===== src/rtl/dcache_burst_controller.sv =====
// Write-back, write-allocate D-cache controller with parametrised multi-beat refill and writeback.
// Hits complete in the request cycle; misses burst the victim out (if dirty), burst the line in, then fill.
module dcache_burst_controller #(
  parameter int ADDR_W      = 32,
  parameter int WORD_BYTES  = 4,
  parameter int BLOCK_WORDS = 4,
  parameter int BEAT_WORDS  = 1,
  localparam int WB     = WORD_BYTES * 8,
  localparam int BLK_B  = BLOCK_WORDS * WB,
  localparam int BEAT_B = BEAT_WORDS * WB,
  localparam int NB     = WORD_BYTES * BLOCK_WORDS,
  localparam int OFF_W  = $clog2(NB),
  localparam int BA_W   = ADDR_W - OFF_W,
  localparam int BEATS  = BLOCK_WORDS / BEAT_WORDS,
  localparam int BI_W   = (BEATS > 1) ? $clog2(BEATS) : 1
) (
  input  logic              clock,
  input  logic              reset,
  input  logic              ren,
  input  logic              wen,
  input  logic [ADDR_W-1:0] addr,
  input  logic [WORD_BYTES-1:0] byteSelectVector,
  input  logic [WB-1:0]     din,
  output logic              stall,
  output logic [WB-1:0]     dout,
  output logic [BA_W-1:0]   blockAddr,
  input  logic              cacheHit,
  input  logic              cacheDirtyBit,
  input  logic [BA_W-1:0]   cacheVictimAddr,
  input  logic [BLK_B-1:0]  cacheDout,
  output logic              cacheRen,
  output logic              cacheWen,
  output logic              cacheFillWen,
  output logic [NB-1:0]     cacheBytesAccess,
  output logic [BLK_B-1:0]  cacheDin,
  output logic              memRen,
  output logic              memWen,
  output logic [BA_W-1:0]   memAddr,
  output logic [BI_W-1:0]   memBeat,
  output logic [BEAT_B-1:0] memDin,
  input  logic              memReadReady,
  input  logic              memWriteDone,
  input  logic [BEAT_B-1:0] memDout
);

  // state | meaning
  // IDLE  | lookup; hits served combinationally, miss launches a transfer
  // WB    | writing dirty victim out, one beat per memWriteDone
  // RD    | reading missed line in, one beat per memReadReady
  // FILL  | one cycle writing the refilled (and store-merged) line to the array
  typedef enum logic [1:0] {S_IDLE, S_WB, S_RD, S_FILL} state_t;

  localparam int BO_W = $clog2(WORD_BYTES);
  localparam int WI_W = (BLOCK_WORDS > 1) ? $clog2(BLOCK_WORDS) : 1;

  state_t            state, next_state;
  logic [BI_W-1:0]   beat;
  logic [BA_W-1:0]   victim_addr, miss_addr;
  logic [BLK_B-1:0]  fill_buf, fill_line, din_at_off;
  logic [NB-1:0]     store_mask;
  logic [WI_W-1:0]   word_idx;
  logic              req, last_beat, unused_ok;

  generate
    if (BLOCK_WORDS > 1) begin : g_widx
      assign word_idx = addr[BO_W +: WI_W];
    end else begin : g_widx1
      assign word_idx = '0;
    end
  endgenerate

  assign unused_ok = &{1'b0, addr};
  assign req       = ren ^ wen;
  assign last_beat = (beat == BI_W'(BEATS - 1));
  assign blockAddr = addr[ADDR_W-1:OFF_W];
  assign dout      = reset ? cacheDout[word_idx*WB +: WB] : '0;
  assign stall     = (state != S_IDLE) | (req & ~cacheHit);

  // Store word positioned in the line; the same view serves hit writes and the fill merge.
  always_comb begin
    store_mask = '0;
    din_at_off = '0;
    for (int w = 0; w < BLOCK_WORDS; w++) begin
      if (word_idx == WI_W'(w)) begin
        store_mask[w*WORD_BYTES +: WORD_BYTES] = byteSelectVector;
        din_at_off[w*WB +: WB] = din;
      end
    end
    fill_line = fill_buf;
    for (int i = 0; i < NB; i++) begin
      if (wen && store_mask[i]) fill_line[i*8 +: 8] = din_at_off[i*8 +: 8];
    end
  end

  always_ff @(posedge clock or negedge reset) begin
    if (!reset) state <= S_IDLE;
    else        state <= next_state;
  end

  always_comb begin
    next_state       = state;
    cacheRen         = 1'b0;
    cacheWen         = 1'b0;
    cacheFillWen     = 1'b0;
    cacheBytesAccess = '0;
    cacheDin         = '0;
    memRen           = 1'b0;
    memWen           = 1'b0;
    memAddr          = '0;
    memBeat          = '0;
    memDin           = '0;
    case (state)
      S_IDLE: begin
        if (req && !cacheHit) begin
          next_state = cacheDirtyBit ? S_WB : S_RD;
        end else if (req && reset) begin
          cacheRen = ren;
          cacheWen = wen;
          if (wen) begin
            cacheBytesAccess = store_mask;
            cacheDin         = din_at_off;
          end
        end
      end
      S_WB: begin
        memWen  = 1'b1;
        memAddr = victim_addr;
        memBeat = beat;
        memDin  = cacheDout[beat*BEAT_B +: BEAT_B];
        if (memWriteDone && last_beat) next_state = S_RD;
      end
      S_RD: begin
        memRen  = 1'b1;
        memAddr = miss_addr;
        memBeat = beat;
        if (memReadReady && last_beat) next_state = S_FILL;
      end
      S_FILL: begin
        cacheFillWen = 1'b1;
        cacheDin     = fill_line;
        next_state   = S_IDLE;
      end
      default: next_state = S_IDLE;
    endcase
  end

  always_ff @(posedge clock or negedge reset) begin
    if (!reset) begin
      beat        <= '0;
      victim_addr <= '0;
      miss_addr   <= '0;
      fill_buf    <= '0;
    end else begin
      case (state)
        S_IDLE: begin
          if (req && !cacheHit) begin
            victim_addr <= cacheVictimAddr;
            miss_addr   <= blockAddr;
            beat        <= '0;
          end
        end
        S_WB: begin
          if (memWriteDone) beat <= last_beat ? '0 : beat + 1'b1;
        end
        S_RD: begin
          if (memReadReady) begin
            fill_buf[beat*BEAT_B +: BEAT_B] <= memDout;
            beat <= last_beat ? '0 : beat + 1'b1;
          end
        end
        default: ;
      endcase
    end
  end

endmodule


===== config.mk =====
export PLATFORM = ihp-sg13g2
export DESIGN_NAME = dcache_burst_controller
export DESIGN_NICKNAME = d
export VERILOG_FILES = /design/src/rtl/dcache_burst_controller.sv
export SDC_FILE = /design/constraint.sdc
export NUM_CORES = 1
export LEC_CHECK = 0
export BUFFER_PORTS_ARGS = -buffer_cell sg13g2_buf_1
export CORE_UTILIZATION = 26
export DETAILED_ROUTE_END_ITERATION = 12
export HOLD_SLACK_MARGIN = 0.12
export PLACE_DENSITY = 0.57
export SLEW_MARGIN = 20
export SYNTH_ARGS = -nofsm -noshare
export SYNTH_HDL_FRONTEND = slang
export SYNTH_SLANG_ARGS = --single-unit

===== constraint.sdc =====
create_clock -name clock -period 1.1 [get_ports clock]
set_input_delay 0.165 -clock clock [delete_from_list [all_inputs] [get_ports clock]]
set_output_delay 0.165 -clock clock [all_outputs]
set_load 0.005 [all_outputs]

==> results of run 1 <==
==> worst min-delay path by stage <==
stage,from,to
after floorplan,reset,beat[0]$_DFFE_PN0P_
after global placement,fill_buf[111]$_DFFE_PN0P_,fill_buf[111]$_DFFE_PN0P_
after detailed placement,fill_buf[47]$_DFFE_PN0P_,fill_buf[47]$_DFFE_PN0P_
after CTS,memWriteDone,state[0]$_DFFE_PN0P_
after global routing,memWriteDone,state[0]$_DFFE_PN0P_
final,memWriteDone,state[0]$_DFFE_PN0P_
==> per-stage QoR <==
step	cell area, um^2	utilization (%)	hold slack, ps
floorplan	21200	-	262
global placement	27300	33.8	308
detailed placement	27300	33.8	310
CTS	33100	41.0	138
global route	33700	41.6	155
finish	33700	41.6	165
==> Yosys cell counts <==
| cell | instances |
|---|---|
| sg13g2_nand2_1 | 264 |
| sg13g2_dfrbpq_1 | 188 |
| sg13g2_mux2_1 | 184 |
| sg13g2_o21ai_1 | 132 |
| sg13g2_and2_1 | 69 |
| sg13g2_buf_1 | 67 |
| sg13g2_mux4_1 | 64 |
| sg13g2_inv_1 | 34 |
| sg13g2_a22oi_1 | 32 |
| sg13g2_buf_4 | 23 |
| sg13g2_a21oi_1 | 18 |
| sg13g2_buf_2 | 17 |
| sg13g2_nor2b_1 | 13 |
| sg13g2_buf_8 | 12 |
| sg13g2_nor2_1 | 11 |
| sg13g2_a21oi_2 | 5 |
| sg13g2_nand2b_1 | 3 |
| sg13g2_nor3_2 | 3 |
| sg13g2_or2_1 | 3 |
| sg13g2_nand3_1 | 2 |
| sg13g2_nand3b_1 | 2 |
| sg13g2_nand4_1 | 2 |
| sg13g2_nor2_2 | 2 |
| sg13g2_a221oi_1 | 1 |
| sg13g2_and4_1 | 1 |
| sg13g2_nor2b_2 | 1 |
| sg13g2_nor4_2 | 1 |
| sg13g2_xnor2_1 | 1 |
==> where the power goes <==
| group | switching, mW | total [mW] | internal, mW |
|---|---|---|---|
| Clock | 2.57 | 9.04 | 6.46 |
| Sequential | 1.30 | 15.3 | 14.0 |
| Combinational | 4.95 | 12.9 | 7.96 |
==> worst reg2reg max path, delay by kind of cell, from the launching register on <==
family / cells / stage delay, ps
buffers and inverters: 7 / 670
AND/OR/NAND/NOR: 2 / 230
flip-flops: 1 / 200
multiplexers: 1 / 160
==> logic make-up (layout without fill, tap and decap cells) <==
kind of cell           Yosys count  after routing  share of synthesized area (%)
AND/OR/NAND/NOR                377            377                           14.0
multiplexers                   248            248                           27.2
AO/OA/AOI/OAI                  188            188                           8.46
flip-flops                     188            188                           43.4
buffers and inverters          153           1005                           6.80
XOR/XNOR                         1              1                         0.0684
==> cell usage in the layout (no fill, tap or decap), drive strengths merged <==
master,netlist,final
dfrbpq,188,188
a21oi,23,23
nand2,264,264
a22oi,32,32
inv,34,38
mux2,184,184
and2,69,69
nand3b,2,2
or2,3,3
buf,119,878
dlygate4sd3,0,89
nand4,2,2
a221oi,1,1
nor2,13,13
o21ai,132,132
nand2b,3,3
nor3,3,3
nor4,1,1
and4,1,1
nor2b,14,14
mux4,64,64
nand3,2,2
xnor2,1,1
==> final cells by class <==
class                      instances  area [um^2]  area share [%]
multi-input combinational        814        10800            32.1
inverter                          34          187           0.555
timing repair buffer             918        11200            33.3
sequential                       188         9220            27.4
clock buffer                      49         2220            6.60
clock inverter                     4         21.8          0.0647
==> registers in the layout (all words and copies together) (netlist names) <==
| signal | flops |
|---|---|
| beat | 2 |
| fill_buf | 128 |
| miss_addr | 28 |
| state | 2 |
| victim_addr | 28 |
==> what timing repair did <==
action / in CTS / in global routing
pin swaps: 113 / 33
hold endpoints to repair: 186 / 0
setup endpoints to repair: 401 / 423
hold buffers: 89 / 0
resized for setup: 262 / 110
setup buffers: 37 / 10
==> metal layers <==
metal	track usage [%]	share of wire, %	vias up
Metal2	21.3	49	5620
Metal3	15.4	47	333
Metal1	-	-	5941
Metal5	0.114	0.32	-
Metal4	0.427	3.8	4
==> results.rst, run 1 <==
.. list-table::
   :header-rows: 1

   * - Metric
     - Value
   * - Cell area after synthesis
     - around 21,000 um^2
   * - DRC viols
     - 0
   * - Area growth from synthesis to final layout
     - 58.6%
   * - Initial standard-cell utilization of the core
     - around a quarter
   * - Endpoint of the worst register-to-register path
     - fill_buf[16]$_DFFE_PN0P_
   * - Number of max-slew violations in the final report
     - 0
   * - Antenna violations before repair
     - 0
   * - Max-cap violations
     - 0
   * - Sum of routed wire segments on Metal2
     - ~36 mm
   * - Seq/Total Area, Yosys
     - 43.4%
   * - Start-to-end type of the worst setup path
     - register to output port
   * - Largest net degree at the start of global routing
     - 17
   * - Most prevalent standard cell on the critical path
     - sg13g2_buf_8
   * - Buffers and inverters on the worst path
     - 5
   * - Cell count after synthesis
     - 1,155
   * - TritonCTS clock tree
     - built
   * - Cell family contributing the most delay on the critical path
     - buffers and inverters
   * - Final GP Congestion
     - 0.646
   * - Final standard cell count with taps included and fillers excluded
     - between 2,000 and 2,500
   * - Slowest Stage Delay on Critical Path
     - ~200 ps
   * - Type of the most critical hold path
     - primary input to register
   * - Top-area cell type share of the netlist area
     - between 40 and 50%
   * - Peak fanout along the critical path
     - 7
   * - Number of global-route vias before repair
     - 13,000
   * - Ys Warns
     - 1
   * - Well tap count
     - 0
   * - Metal4 wirelength from detailed routing
     - about 2.8 mm
   * - Crit path to
     - cacheDin[124]
   * - Worst setup slack for register-to-register paths
     - -280 ps
   * - Routed wire length
     - ~74 mm
   * - Setup-failing EPs final
     - between 300 and 400
   * - Worst hold path stage count
     - 4
   * - Synthesis-stage register bit count
     - 188
   * - Total number of H-tree levels
     - 5
   * - Post-route setup slack
     - -388 ps
   * - Placed instance count
     - about 1,800
   * - Startpoint of the worst setup timing path
     - state[1]$_DFFE_PN0P_
   * - List of cells traversed by the critical path
     - nand2_2 > inv_2 > buf_8 > a21oi_2 > buf_8 > buf_16 > o21ai_1 > buf_2
   * - CTS clk-pin slew, worst paths
     - roughly 20 ps
   * - Status
     - finished with violations
   * - Number of rows created at floorplan
     - 75
   * - Synth Area per Inst
     - around 18 um^2
   * - Violated checks
     - fanout limit, setup timing
   * - Master of the slowest instance on the critical path
     - sg13g2_dfrbpq_2
   * - Overall global routing resource usage
     - a little under a tenth
   * - Number of fill cells
     - about 4,800
   * - Required time at the worst-slack endpoint
     - 940 ps
   * - Startpoint class of the critical path
     - register
   * - Area contributors post-synth
     - sg13g2_dfrbpq_1 43%, sg13g2_mux2_1 16%, sg13g2_mux4_1 11%
   * - Number of cells on the worst reg-to-reg path
     - 10
   * - Maximum clock skew at final layout
     - between 8 and 9 ps
   * - Worst slew pin tran
     - between 200 and 300 ps
   * - Clock insertion delay at the later pin of the skew report
     - 300 ps
   * - Max IR drop VDD
     - ~28 mV
   * - Sum of Metal3 wire segment lengths after detailed routing
     - 34.7 mm
   * - WL per Instance
     - approximately 37 um
   * - Die height
     - roughly 320 um
   * - Full die area
     - 103,000 um^2
   * - Number of clock sinks
     - approximately 190
   * - Number of nets in the finished design
     - around 2,300
   * - Critical path data arrival time
     - about 1300 ps
   * - Total congestion overflow after global routing
     - 0
   * - Final worst path period need
     - between 1000 and 1500 ps
   * - # port buffers
     - around 530
   * - Achievable clock frequency
     - roughly 0.67 GHz
   * - Maximum clock insertion buffer count
     - 3
   * - Number of inserted diodes
     - 0
   * - Post-synthesis cell type with the largest combined area
     - sg13g2_dfrbpq_1
   * - Residual antenna-violating net count after detailed routing
     - 0
   * - Clock root cell
     - sg13g2_buf_16
   * - Iter 0 DRT Violations
     - between 600 and 700
   * - Crit. path cell count
     - 8
   * - Share of final-layout standard cells stronger than drive strength 1
     - between 20% and 30%
   * - Tcrit/Tclk final
     - 135%
   * - Core Area
     - 80,800 um^2
   * - Cts bufs inserted
     - 49
   * - Total power per unit cell area
     - 1110 nW/um^2
   * - Reg-to-reg critical path startpoint
     - state[1]$_DFFE_PN0P_
   * - Die X-Extent
     - about 320 um
   * - CP endpoint kind
     - output port
   * - Detailed-route via count
     - about 12,000
   * - Pre-CTS setup slack
     - -326 ps
   * - Total Negative Setup Slacks
     - -100,820 ps
   * - Synthesized Nets
     - 1,419
   * - Setup repair after global routing missed its margin
     - true
   * - Pins over their fanout limit
     - 1
   * - Total power draw
     - 37.2 mW
   * - Top-level I/O count
     - ~540
   * - Number of distinct standard cells referenced by the synthesized netlist
     - 28
   * - Max-Slew Margin vs Limit
     - roughly 90%
   * - Leak pwr
     - 3290 nW
   * - DR vias/cell
     - about 5.9
   * - Wire length of the first global-routing pass
     - ~110 mm
   * - Post-detail-place hpwl
     - slightly below 60 mm
   * - TritonRoute pass-1 iters
     - 5
   * - Number of hold violations in the final report
     - 0
Note: power is estimated with default switching activity, not from simulation.
==> run 2: changes to the inputs <==
--- a/config.mk
+++ b/config.mk
@@ -7,6 +7,7 @@
 export LEC_CHECK = 0
 export BUFFER_PORTS_ARGS = -buffer_cell sg13g2_buf_1
 export CORE_UTILIZATION = 26
+export CTS_BUF_LIST = sg13g2_buf_2
 export DETAILED_ROUTE_END_ITERATION = 12
 export HOLD_SLACK_MARGIN = 0.12
 export PLACE_DENSITY = 0.57
==> constraint.sdc (replaced) <==
create_clock -name clock -period 1.1 [get_ports clock]
set_input_delay 0.165 -clock clock [delete_from_list [all_inputs] [get_ports clock]]
set_output_delay 0.165 -clock clock [all_outputs]
set_load 0.1 [all_outputs]
==> run 2 against run 1 <==
  * Clock power shrank 72%
  * Clock skew grew 16 ps
  * Global-route usage is essentially flat
  * Highest routed layer unchanged
  * Combinational power grew 73%
  * Critical path depth shrank 1
  * Largest power group is now combinational logic
  * The flow still finishes with violations (fanout limit, setup timing)
  * Maximum frequency shrank 19%
  * Via count shrank 0.48%
==> results.rst, run 2 (synthesis results as in run 1) <==
.. list-table::
   :header-rows: 1

   * - Metric
     - Value
   * - Status
     - finished with violations
   * - Violated checks
     - fanout limit, setup timing
   * - Portion of total power attributed to sequential cells
     - 37.6% (-3.4 points)
   * - Initial standard-cell utilization of the core
     - 26.3% (unchanged)
   * - Startpoint class of the critical path
     - register
   * - Number of global-route vias before repair
     - 13,000 (-0.062%)
   * - Metal2 Use GR
     - 21.3% (-0.033 points)
   * - Start-to-end type of the worst setup path
     - register to output port
   * - Number of nets in the finished design
     - 2,259 (-0.44%)
   * - Routed wire length
     - 73.7 mm (-0.57%)
   * - Largest net degree at the start of global routing
     - 17 (unchanged)
   * - Die X-Extent
     - 321 um (unchanged)
   * - Worst slew pin tran
     - 278 ps (+21.0 ps)
   * - Max IR drop VDD
     - 14.4 mV (-49%)
   * - Final worst path period need
     - 1840 ps (+354 ps)
   * - Final standard cell count with taps included and fillers excluded
     - 1,998 (-0.45%)
   * - Number of hold violations in the final report
     - 0 (unchanged)
   * - Final Core Density
     - 43.8% (+2.1 points)
   * - Routing usage on Metal4
     - 0.153% (-0.27 points)
   * - Top-level I/O count
     - 536 (unchanged)
   * - Global-route track usage on Metal3
     - 15.8% (+0.37 points)
   * - Combinational share of power
     - 56.0% (+21 points)
   * - Die height
     - 321 um (unchanged)
   * - Wire length of the first global-routing pass
     - 105 mm (-0.54%)
   * - Setup repair after global routing missed its margin
     - true
   * - Max-Slew Margin vs Limit
     - 88.9% (-0.84 points)
   * - Number of fill cells
     - 4,643 (-3.4%)
   * - Clock root cell
     - sg13g2_buf_2
   * - Total Negative Setup Slacks
     - -157,260 ps (-56,440 ps)
   * - Post-detail-place hpwl
     - 60.3 mm (+1.2%)
   * - Full die area
     - 103,000 um^2 (unchanged)
   * - CP endpoint kind
     - output port
   * - Achievable clock frequency
     - 0.543 GHz (-19%)
   * - Leak pwr
     - 3280 nW (-0.44%)
   * - Number of max-slew violations in the final report
     - 0 (unchanged)
   * - # port buffers
     - 533 (unchanged)
   * - Pins over their fanout limit
     - 1 (unchanged)
   * - CTS clk-pin slew, worst paths
     - 80 ps (+60 ps)
   * - Critical path data arrival time
     - 1680 ps (+360 ps)
   * - Iter 0 DRT Violations
     - 596 (-11%)
   * - Maximum clock skew at final layout
     - 24.0 ps (+15.9 ps)
   * - TritonCTS clock tree
     - built
   * - Peak fanout along the critical path
     - 8 (+1)
   * - Required time at the worst-slack endpoint
     - 940 ps (about the same)
   * - Setup-failing EPs final
     - 391 (-1.5%)
   * - Well tap count
     - 0 (unchanged)
   * - Sw Ratio
     - 36.7% (+13 points)
   * - Final GP Congestion
     - 0.638 (-1.2%)
   * - Cts bufs inserted
     - 49 (unchanged)
   * - Residual antenna-violating net count after detailed routing
     - 0 (unchanged)
   * - Share of final-layout standard cells stronger than drive strength 1
     - 31.6% (+8.9 points)
   * - Tcrit/Tclk final
     - 168% (+32 points)
   * - Largest register by flop count
     - fill_buf
   * - Switching pwr
     - 14.6 mW (+66%)
   * - P_int
     - 25.2 mW (-11%)
   * - Highest-count cells in the layout ignoring fill and taps
     - 362 x sg13g2_buf_1, 327 x sg13g2_buf_8, 262 x sg13g2_nand2_1, 185 x sg13g2_dfrbpq_1, 184 x sg13g2_mux2_1
   * - TritonRoute pass-1 iters
     - 5 (unchanged)
   * - Maximum clock insertion buffer count
     - 3 (unchanged)
   * - Detailed-route via count
     - 11,800 (-0.48%)
   * - Number of flip-flops under the largest register name
     - 128 (unchanged)
   * - Post-route setup slack
     - -743 ps (-354 ps)
   * - Core Area
     - 80,800 um^2 (unchanged)
   * - Max-cap violations
     - 0 (unchanged)
   * - Total congestion overflow after global routing
     - 0 (unchanged)
   * - Overall global routing resource usage
     - 9.18% (about the same)
   * - DRC viols
     - 0 (unchanged)
   * - Area growth from synthesis to final layout
     - 66.7%
   * - Global route hottest layer
     - Metal2
   * - Clk pwr share
     - 6.4% (-18 points)
   * - Leading registers by flop count
     - fill_buf: 128 flops, miss_addr: 28 flops, victim_addr: 28 flops
   * - Total number of H-tree levels
     - 5 (unchanged)
   * - DR vias/cell
     - 5.93 (about the same)
   * - Most common cell after layout, fill and taps aside
     - sg13g2_buf_1
   * - Minimum hold slack
     - 225 ps (+59.3 ps)
   * - Number of clock sinks
     - 188 (unchanged)
   * - Number of inserted diodes
     - 0 (unchanged)
   * - Type of the most critical hold path
     - primary input to asynchronous set/reset pin
   * - Total power per unit cell area
     - 1130 nW/um^2 (+1.8%)
   * - Clock insertion delay at the later pin of the skew report
     - 490 ps (+190 ps)
   * - WL per Instance
     - 36.9 um (-0.13%)
   * - Antenna violations before repair
     - 1 (+1)
   * - Number of rows created at floorplan
     - 75 (unchanged)
   * - Placed instance count
     - 1,822 (-0.055%)
run 2: changes by cell type in the layout (fill, tap and decap cells not counted), moves of 30 or more:
cell,change
sg13g2_nand2_2,-32
sg13g2_and2_1,-57
sg13g2_nand2_1,+32
sg13g2_buf_1,-136
sg13g2_and2_2,+57
sg13g2_buf_16,-49
sg13g2_buf_2,-49
sg13g2_inv_4,+30
sg13g2_inv_1,-30
sg13g2_buf_8,+217
run 2: timing repair:
action | in CTS | in global routing
hold buffers | 93 | 1
resized for setup | 90 | 29
setup buffers | 21 | 9
endpoints found under the hold margin | 195 | 1
pin swaps | 40 | 16
endpoints found under the setup margin | 400 | 417
run 2: power groups by stage:
stage                     registers, mW  logic (mW)  clock network [mW]
after CTS                          15.0        21.9                2.60
after global placement             15.1        20.9                   0
after global routing               15.2        23.2                2.88
final                              15.0        22.3                2.54
after detailed placement           15.2        21.1                   0
after floorplan                    14.7        13.3                   0
run 2: worst max-delay path, stage by stage (launching register included):
cell	delay, ps
sg13g2_dfrbpq_2	220
sg13g2_nor2_2	90
sg13g2_and4_1	200
sg13g2_buf_8	100
sg13g2_a21oi_2	100
sg13g2_buf_1	120
sg13g2_o21ai_1	180
sg13g2_buf_8	170
run 2: cell type report:
cell class	instances	area, um^2	area share [%]
clock buffer	50	454	1.28
clock inverter	4	21.8	0.0615
inverter	34	350	0.990
multi-input combinational	814	10800	30.4
sequential	188	9220	26.1
timing repair buffer	908	14600	41.2
run 2: per-stage QoR:
| stage | power, mW | setup slack (ps) | area, um^2 |
|---|---|---|---|
| floorplan | 28.1 | -657 | 21900 |
| global placement | 36.0 | -375 | 31900 |
| detailed placement | 36.3 | -380 | 31900 |
| CTS | 39.5 | -815 | 34900 |
| global route | 41.3 | -966 | 35400 |
| finish | 39.8 | -743 | 35400 |
run 2: path summary, 6_finish.rpt:
path,from,end,slack (ps),depth (start not counted)
min in group clock,cacheVictimAddr[2],victim_addr[2]$_DFFE_PN0P_,230,3
hold / removal,reset,fill_buf[36]$_DFFE_PN0P_,220,4
hold reg to reg,miss_addr[8]$_DFFE_PN0P_,miss_addr[8]$_DFFE_PN0P_,330,1
max in group asynchronous,reset,fill_buf[61]$_DFFE_PN0P_,410,5
setup reg to reg,state[0]$_DFFE_PN0P_,fill_buf[75]$_DFFE_PN0P_,-200,9
setup / recovery,state[0]$_DFFE_PN0P_,cacheDin[72],-740,7
run 2: per-layer routing:
layer   share of wire, %  wire length (um)
Metal5             0.045                33
Metal4               3.0              2200
Metal3                48             35300
Metal2                49             36200
